## src/rtl/exec_pkg.sv

```systemverilog
// Shared types and helpers for the execute stage and its multiply/divide unit.
package exec_pkg;

  // Operation codes driven by decode. M-extension ops occupy 16..23.
  typedef enum logic [4:0] {
    OP_ADD    = 5'd0,
    OP_SUB    = 5'd1,
    OP_AND    = 5'd2,
    OP_OR     = 5'd3,
    OP_XOR    = 5'd4,
    OP_SLL    = 5'd5,
    OP_SRL    = 5'd6,
    OP_SRA    = 5'd7,
    OP_SLT    = 5'd8,
    OP_SLTU   = 5'd9,
    OP_PASS_B = 5'd10,
    OP_MUL    = 5'd16,
    OP_MULH   = 5'd17,
    OP_MULHSU = 5'd18,
    OP_MULHU  = 5'd19,
    OP_DIV    = 5'd20,
    OP_DIVU   = 5'd21,
    OP_REM    = 5'd22,
    OP_REMU   = 5'd23
  } alu_op_e;

  typedef enum logic [1:0] {
    IDLE = 2'd0,
    RUN  = 2'd1,
    DONE = 2'd2
  } muldiv_state_e;

  // Widest supported datapath; narrower corner constants are sliced from these.
  localparam int unsigned XLEN_MAX = 64;
  localparam logic [XLEN_MAX-1:0] DIV_ZERO_QUOT_MAX = '1;
  localparam logic [XLEN_MAX-1:0] DIV_MIN_NEG_TOP   = {1'b1, {(XLEN_MAX-1){1'b0}}};

  // M-extension ops are exactly the codes 16..23.
  function automatic logic is_muldiv(input logic [4:0] op);
    return (op[4:3] == 2'b10);
  endfunction

endpackage

```

## src/rtl/execute_stage_muldiv.sv

```systemverilog
// Iterative RV32M/RV64M unit: shift-add multiplier and restoring divider on
// magnitudes, with sign and corner-case correction applied in DONE.
module muldiv_unit
  import exec_pkg::*;
#(
  parameter int XLEN = 32
) (
  input  logic            clk,
  input  logic            rst,
  input  logic            flush,
  input  logic            start,
  input  alu_op_e         op,
  input  logic [XLEN-1:0] a,
  input  logic [XLEN-1:0] b,
  input  logic            slot_free,
  output logic            busy,
  output logic            done,
  output logic [XLEN-1:0] result
);

  localparam int CNT_W = $clog2(XLEN);
  localparam logic [CNT_W-1:0] CNT_LAST = CNT_W'(XLEN - 1);
  localparam logic [XLEN-1:0] DIV_ZERO_QUOT = DIV_ZERO_QUOT_MAX[XLEN-1:0];
  localparam logic [XLEN-1:0] DIV_MIN_NEG   = DIV_MIN_NEG_TOP[XLEN_MAX-1 -: XLEN];

  muldiv_state_e state, state_nxt;
  logic [CNT_W-1:0] cnt;

  logic [XLEN-1:0] mcand, acc, lo, a_orig;
  logic            is_div, want_rem, want_hi, neg_res, div_zero, div_ovf;

  logic            a_signed, b_signed, a_neg, b_neg, op_div, op_rem, op_hi;
  logic [XLEN-1:0] a_abs, b_abs;

  logic [XLEN:0]   mul_sum, rem_sh;
  logic [XLEN+1:0] diff;

  logic [2*XLEN-1:0] prod, prod_fix;
  logic [XLEN-1:0]   qr, qr_fix;

  // Start-time operand decode: which operands are signed and their magnitudes.
  always_comb begin
    a_signed = op inside {OP_MULH, OP_MULHSU, OP_DIV, OP_REM};
    b_signed = op inside {OP_MULH, OP_DIV, OP_REM};
    op_div   = op inside {OP_DIV, OP_DIVU, OP_REM, OP_REMU};
    op_rem   = op inside {OP_REM, OP_REMU};
    op_hi    = op inside {OP_MULH, OP_MULHSU, OP_MULHU};
    a_neg    = a_signed && a[XLEN-1];
    b_neg    = b_signed && b[XLEN-1];
    a_abs    = a_neg ? (~a + 1'b1) : a;
    b_abs    = b_neg ? (~b + 1'b1) : b;
  end

  // One iteration of either algorithm; only the one selected by is_div is used.
  always_comb begin
    mul_sum = {1'b0, acc} + {1'b0, (lo[0] ? mcand : {XLEN{1'b0}})};
    rem_sh  = {acc, lo[XLEN-1]};
    diff    = {1'b0, rem_sh} - {2'b00, mcand};
  end

  // State register; flush and reset both abandon the operation.
  always_ff @(posedge clk) begin
    if (rst) state <= IDLE;
    else     state <= state_nxt;
  end

  // Next state: XLEN RUN cycles, then DONE until the output slot can take it.
  always_comb begin
    state_nxt = state;
    case (state)
      IDLE:    if (start) state_nxt = RUN;
      RUN:     if (cnt == CNT_LAST) state_nxt = DONE;
      DONE:    if (slot_free) state_nxt = IDLE;
      default: state_nxt = IDLE;
    endcase
    if (flush) state_nxt = IDLE;
  end

  // Iteration counter runs 0..XLEN-1 during RUN.
  always_ff @(posedge clk) begin
    if (rst)                cnt <= '0;
    else if (state != RUN)  cnt <= '0;
    else                    cnt <= cnt + 1'b1;
  end

  // Operand capture on start, then one multiply or divide step per RUN cycle.
  always_ff @(posedge clk) begin
    if (state == IDLE && start) begin
      mcand    <= op_div ? b_abs : a_abs;
      lo       <= op_div ? a_abs : b_abs;
      acc      <= '0;
      a_orig   <= a;
      is_div   <= op_div;
      want_rem <= op_rem;
      want_hi  <= op_hi;
      neg_res  <= op_rem ? a_neg : (a_neg ^ b_neg);
      div_zero <= (b == '0);
      div_ovf  <= a_signed && (a == DIV_MIN_NEG) && (b == '1);
    end else if (state == RUN) begin
      if (is_div) begin
        if (!diff[XLEN+1]) begin
          acc <= diff[XLEN-1:0];
          lo  <= {lo[XLEN-2:0], 1'b1};
        end else begin
          acc <= rem_sh[XLEN-1:0];
          lo  <= {lo[XLEN-2:0], 1'b0};
        end
      end else begin
        acc <= mul_sum[XLEN:1];
        lo  <= {mul_sum[0], lo[XLEN-1:1]};
      end
    end
  end

  // Sign correction and division corner cases, presented while in DONE.
  always_comb begin
    prod     = {acc, lo};
    prod_fix = neg_res ? (~prod + 1'b1) : prod;
    qr       = want_rem ? acc : lo;
    qr_fix   = neg_res ? (~qr + 1'b1) : qr;
    result   = '0;
    if (is_div) begin
      if (div_zero)     result = want_rem ? a_orig : DIV_ZERO_QUOT;
      else if (div_ovf) result = want_rem ? '0 : a_orig;
      else              result = qr_fix;
    end else begin
      result = want_hi ? prod_fix[2*XLEN-1:XLEN] : prod_fix[XLEN-1:0];
    end
  end

  assign busy = (state != IDLE);
  assign done = (state == DONE) && slot_free;

endmodule

```

## src/rtl/execute_stage.sv

```systemverilog
// Execute stage: operand forwarding, single-cycle ALU, iterative muldiv and a
// valid/ready EX/MEM output slot with flush.
module execute_stage
  import exec_pkg::*;
#(
  parameter int XLEN       = 32,
  parameter int REG_ADDR_W = 5,
  parameter bit MULDIV_EN  = 1'b1
) (
  input  logic                  clk,
  input  logic                  rst,
  input  logic                  flush,
  input  logic                  in_valid,
  output logic                  in_ready,
  input  logic [4:0]            in_op,
  input  logic [REG_ADDR_W-1:0] in_rs1_addr,
  input  logic [REG_ADDR_W-1:0] in_rs2_addr,
  input  logic [XLEN-1:0]       in_rs1_data,
  input  logic [XLEN-1:0]       in_rs2_data,
  input  logic [XLEN-1:0]       in_imm,
  input  logic                  in_alu_src,
  input  logic [REG_ADDR_W-1:0] in_rd_addr,
  input  logic                  in_reg_write,
  input  logic                  in_mem_read,
  input  logic                  in_mem_write,
  input  logic                  fwd_mem_valid,
  input  logic                  fwd_wb_valid,
  input  logic [REG_ADDR_W-1:0] fwd_mem_rd,
  input  logic [REG_ADDR_W-1:0] fwd_wb_rd,
  input  logic [XLEN-1:0]       fwd_mem_data,
  input  logic [XLEN-1:0]       fwd_wb_data,
  output logic                  out_valid,
  input  logic                  out_ready,
  output logic [XLEN-1:0]       out_result,
  output logic [XLEN-1:0]       out_store_data,
  output logic [REG_ADDR_W-1:0] out_rd_addr,
  output logic                  out_reg_write,
  output logic                  out_mem_read,
  output logic                  out_mem_write,
  output logic                  busy
);

  localparam int SHW = $clog2(XLEN);

  alu_op_e                op_p0;
  logic [XLEN-1:0]        rs1_p0, rs2_p0, op2_p0, alu_p0;
  logic signed [XLEN-1:0] rs1_s_p0, op2_s_p0;
  logic [SHW-1:0]         shamt_p0;
  logic                   accept, is_md_p0, md_start, alu_load, slot_free;
  logic                   md_busy, md_done;
  logic [XLEN-1:0]        md_result;

  logic [REG_ADDR_W-1:0]  pend_rd;
  logic                   pend_reg_write, pend_mem_read, pend_mem_write;
  logic [XLEN-1:0]        pend_store;

  assign op_p0 = alu_op_e'(in_op);

  // Operand forwarding: MEM beats WB, register x0 is never forwarded.
  always_comb begin
    rs1_p0 = in_rs1_data;
    if (in_rs1_addr != '0) begin
      if (fwd_mem_valid && fwd_mem_rd == in_rs1_addr)     rs1_p0 = fwd_mem_data;
      else if (fwd_wb_valid && fwd_wb_rd == in_rs1_addr)  rs1_p0 = fwd_wb_data;
    end
    rs2_p0 = in_rs2_data;
    if (in_rs2_addr != '0) begin
      if (fwd_mem_valid && fwd_mem_rd == in_rs2_addr)     rs2_p0 = fwd_mem_data;
      else if (fwd_wb_valid && fwd_wb_rd == in_rs2_addr)  rs2_p0 = fwd_wb_data;
    end
    op2_p0 = in_alu_src ? in_imm : rs2_p0;
  end

  assign rs1_s_p0 = rs1_p0;
  assign op2_s_p0 = op2_p0;
  assign shamt_p0 = op2_p0[SHW-1:0];

  // Single-cycle ALU; M ops and undefined codes produce 0 here.
  always_comb begin
    alu_p0 = '0;
    case (op_p0)
      OP_ADD:    alu_p0 = rs1_p0 + op2_p0;
      OP_SUB:    alu_p0 = rs1_p0 - op2_p0;
      OP_AND:    alu_p0 = rs1_p0 & op2_p0;
      OP_OR:     alu_p0 = rs1_p0 | op2_p0;
      OP_XOR:    alu_p0 = rs1_p0 ^ op2_p0;
      OP_SLL:    alu_p0 = rs1_p0 << shamt_p0;
      OP_SRL:    alu_p0 = rs1_p0 >> shamt_p0;
      OP_SRA:    alu_p0 = rs1_s_p0 >>> shamt_p0;
      OP_SLT:    alu_p0 = {{(XLEN-1){1'b0}}, (rs1_s_p0 < op2_s_p0)};
      OP_SLTU:   alu_p0 = {{(XLEN-1){1'b0}}, (rs1_p0 < op2_p0)};
      OP_PASS_B: alu_p0 = op2_p0;
      default:   alu_p0 = '0;
    endcase
  end

  assign slot_free = !out_valid || out_ready;
  assign in_ready  = !rst && !flush && !md_busy && slot_free;
  assign accept    = in_valid && in_ready;
  assign is_md_p0  = MULDIV_EN && is_muldiv(in_op);
  assign md_start  = accept && is_md_p0;
  assign alu_load  = accept && !is_md_p0;
  assign busy      = md_busy;

  muldiv_unit #(.XLEN(XLEN)) u_muldiv (
    .clk       (clk),
    .rst       (rst),
    .flush     (flush),
    .start     (md_start),
    .op        (op_p0),
    .a         (rs1_p0),
    .b         (op2_p0),
    .slot_free (slot_free),
    .busy      (md_busy),
    .done      (md_done),
    .result    (md_result)
  );

  // ---- p0 -> p1: control and store data of a muldiv op wait here until DONE
  always_ff @(posedge clk) begin
    if (md_start) begin
      pend_rd        <= in_rd_addr;
      pend_reg_write <= in_reg_write;
      pend_mem_read  <= in_mem_read;
      pend_mem_write <= in_mem_write;
      pend_store     <= rs2_p0;
    end
  end

  // ---- p1: EX/MEM output slot; flush kills it, consume and reload may overlap
  always_ff @(posedge clk) begin
    if (rst) begin
      out_valid      <= 1'b0;
      out_result     <= '0;
      out_store_data <= '0;
      out_rd_addr    <= '0;
      out_reg_write  <= 1'b0;
      out_mem_read   <= 1'b0;
      out_mem_write  <= 1'b0;
    end else if (flush) begin
      out_valid      <= 1'b0;
      out_reg_write  <= 1'b0;
      out_mem_read   <= 1'b0;
      out_mem_write  <= 1'b0;
    end else if (alu_load) begin
      out_valid      <= 1'b1;
      out_result     <= alu_p0;
      out_store_data <= rs2_p0;
      out_rd_addr    <= in_rd_addr;
      out_reg_write  <= in_reg_write;
      out_mem_read   <= in_mem_read;
      out_mem_write  <= in_mem_write;
    end else if (md_done) begin
      out_valid      <= 1'b1;
      out_result     <= md_result;
      out_store_data <= pend_store;
      out_rd_addr    <= pend_rd;
      out_reg_write  <= pend_reg_write;
      out_mem_read   <= pend_mem_read;
      out_mem_write  <= pend_mem_write;
    end else if (out_ready) begin
      out_valid      <= 1'b0;
    end
  end

endmodule

```

## config.mk

```make
export PLATFORM = ihp-sg13g2
export DESIGN_NAME = execute_stage
export DESIGN_NICKNAME = d
export VERILOG_FILES = /design/src/rtl/exec_pkg.sv /design/src/rtl/execute_stage_muldiv.sv /design/src/rtl/execute_stage.sv
export SDC_FILE = /design/constraint.sdc
export NUM_CORES = 2
export LEC_CHECK = 0
export BUFFER_PORTS_ARGS = -buffer_cell sg13g2_buf_2
export CAP_MARGIN = 10
export CELL_PAD_IN_SITES_DETAIL_PLACEMENT = 2
export CELL_PAD_IN_SITES_GLOBAL_PLACEMENT = 2
export CORE_MARGIN = 22
export CORE_UTILIZATION = 33
export DETAILED_ROUTE_END_ITERATION = 12
export GPL_ROUTABILITY_DRIVEN = 0
export GPL_TIMING_DRIVEN = 0
export PLACE_DENSITY = 0.69
export SETUP_SLACK_MARGIN = 0.15
export SLEW_MARGIN = 5
export SYNTH_ARGS = -nofsm -noshare
export SYNTH_HDL_FRONTEND = slang
export SYNTH_SLANG_ARGS = --single-unit
```

## constraint.sdc

```tcl
create_clock -name clk -period 8.62 [get_ports clk]
set_input_delay 2.586 -clock clk [delete_from_list [all_inputs] [get_ports clk]]
set_output_delay 2.586 -clock clk [all_outputs]
set_load 0.01 [all_outputs]
```

==> key figures <==
Run status
  – Status: finished, final reports clean

Layout
  – Fraction of layout instances using a drive strength above 1: 7.958%
  – Syn-to-layout area delta: 15.18%
  – Fin nets: 5970
  – Area taken by multi-input logic gates: 39210 µm²
  – Fillcell total: 12710
  – FF+latch area: 12440 µm²

Die
  – Row count: 110
  – N_taps: 0
  – Die area: 212700 µm²
  – Core area: 173200 µm²
  – Initial Util: 33.15%
  – Die height: 461.2 µm
  – Die width: 461.2 µm
  – I/O pin total: 276

STA
  – Slew Limit Headroom: 69.35%
  – Final Setup Violations: 0
  – Highest Clock Rate: 121.6 MHz
  – Max-fanout violation count: 0
  – Fin crit period: 8.224 ns
  – Final period utilization: 95.41%
  – Hold Fails Final Rpt: 0
  – Worst slew pin tran: 0.7686 ns
  – Post-route setup TNS: 0 ns
  – Fin Clk Skew: 0.02024 ns
  – Slew Limit Fails: 0
  – Setup repair after global routing missed its margin: no
  – WHS: 0.2928 ns

Clocking
  – CTS tree: done
  – CTS sink count: 254
  – Clk Latency, worst-skew pair: 0.30 ns
  – H-tree levels: 3
  – Root Driver: buf_16
  – Total CTS buffers: 41
  – # resized after CTS: 0
  – Clock-pin slew on the worst setup and hold paths: 0.03 ns
  – Setup Fix Bufs, Post-CTS: 0
  – Clock tree buffer depth: 3
  – Hold_buf cts: 0

Synth
  – Dominant synthesized flop cell: dfrbpq_1
  – Count leader, synth: nand2_1
  – Leading area contributor after synthesis: dfrbpq_1
  – Post-synthesis sequential area ratio: 21.67%
  – Synth area leaders: dfrbpq_1 (22%), mux2_1 (9.1%), o21ai_1 (9.1%), nand2_1 (8.4%), a21oi_1 (7.5%)
  – Synth warn: 1
  – Post-Synthesis Cells: 4849
  – Area share of the largest cell type after synthesis: 21.67%
  – Synth Register Bits: 254
  – Post-Syn Area per Cell: 11.84 µm²
  – Unique masters post-synth: 37
  – Mapped Area: 57430 µm²
  – Synth top cells by count: nand2_1 (665), o21ai_1 (574), buf_1 (520)

Route
  – WL Metal4: 27880 µm
  – DRT antenna net count: 0
  – Via count: 40220
  – WL Metal3: 120000 µm
  – Total wire length: 282900 µm
  – Wl on Metal2: 133800 µm
  – DRT iter0 DRCs: 3274
  – Vias per cell: 6.972
  – Pre-antenna DRT Iters: 5
  – Post-route DRC: 0
  – Per-cell routed wire length: 49.04 µm

Placement
  – Detail Placement HPWL: 245900 µm
  – Port bufs: 266

Global routing
  – Initial antenna violation count: 3
  – GRT overflow: 0
  – Largest net degree at the start of global routing: 9
  – Tot GR Track Use: 16.63%
  – First-pass GRT wire length: 380400 µm
  – Vias in the first global route: 40450

Setup path
  – WP data arrival: 8.38 ns
  – CP required: 8.77 ns
  – Worst Setup Start Kind: input pin
  – CP peak stage delay: 0.60 ns
  – Cell depth of the worst flop-to-flop path: 20
  – Crit-path most repeated cell: buf_1
  – Delay-heaviest family, CP: buffers and inverters
  – CP bufs+invs: 16
  – CP Max Fanout: 8
  – Worst setup path category: in2reg
  – Slowest stage cell, crit path: nor4_1
  – Worst path depth: 32
  – Setup crit end kind: flop

Min path
  – Hold depth: 2
  – HP Class: reg2reg

Pwr
  – PD cells: 85.93 nW/µm²
  – Pleak: 6757 nW
  – Final Total Pwr: 0.005684 W
  – Maximum vdd drop: 0.002781 V

Run
  – Max Cap Viol: 0
==> stage by stage <==
step | cell area (µm²) | setup slack, ns | std cells | util [%]
global placement | 61680 | 0.7586 | 5368 | 35.60
floorplan | 59270 | 2.670 | 5102 | -
CTS | 66140 | 0.6013 | 5768 | 38.18
detailed placement | 64280 | 0.2407 | 5726 | 37.10
finish | 66150 | 0.3958 | 5769 | 38.18
global route | 66140 | 0.2985 | 5768 | 38.18
==> cell families after synthesis <==
| family | Yosys count | share of synthesized area [%] |
|---|---|---|
| buffers and inverters | 750 | 10.04 |
| AND/OR/NAND/NOR | 1856 | 26.95 |
| multiplexers | 290 | 9.197 |
| other | 1 | 0.01264 |
| XOR/XNOR | 347 | 8.771 |
| AO/OA/AOI/OAI | 1351 | 23.36 |
| flip-flops | 254 | 21.67 |
==> power breakdown <==
part           total [W]  switching (W)  internal (W)
Clock            0.00111       0.000408      0.000694
Sequential       0.00193      0.0000527       0.00188
Combinational    0.00265        0.00174      0.000902
==> worst register-to-register path: cells and delay by family, from the launching register on <==
kind            cells  stage delay [ns]
buf+inv            16             4.52
compound gates      4             0.79
flops               1             0.19
==> area by class of cell <==
class	instances	share of cell area (%)
antenna	1	0.008229
buffer	639	7.795
clock buffer	41	2.811
clock inverter	1	0.01097
inverter	111	0.9189
multi-input combinational	3844	59.28
sequential	254	18.81
tie	254	2.787
timing repair buffer	624	7.576
==> per-layer routing <==
layer	vias to the layer above	GRT usage [%]	share of wire [%]
Metal2	19900	39.81	47
Metal1	18350	-	-
Metal3	1896	25.30	42
Metal5	-	0.1088	0.43
Metal4	68	3.010	9.9
==> flip-flops by register name, summed over array words and instances (netlist names), 2 cells and up <==
signal	cells
out_result	32
out_store_data	32
pend_store	32
u_muldiv.a_orig	32
u_muldiv.acc	32
u_muldiv.lo	32
u_muldiv.mcand	32
out_rd_addr	5
pend_rd	5
u_muldiv.cnt	5
u_muldiv.state	2
==> worst paths after layout <==
path                                    startpoint            endpoint  slack (ns)
worst min register to register  u_muldiv.a_orig[7]  u_muldiv.a_orig[7]        0.29
worst max register to register      u_muldiv.lo[0]       out_result[0]        2.97
worst min-delay path            u_muldiv.a_orig[7]  u_muldiv.a_orig[7]        0.29
worst max-delay path                in_rs1_addr[2]      out_result[11]        0.40
==> placed cells by master (no fill, tap or decap), types with 92 or more instances in the layout <==
cell type,n
buf_1,878
tiehi,254
inv_1,109
a22oi_1,94
nor2_1,507
nand3_1,139
buf_2,341
dfrbpq_1,254
xnor2_1,260
o21ai_1,574
mux2_1,289
nand2_1,665
a221oi_1,133
a21oi_1,477
nor3_1,92
No activity file was read; power rests on OpenSTA's default activity.
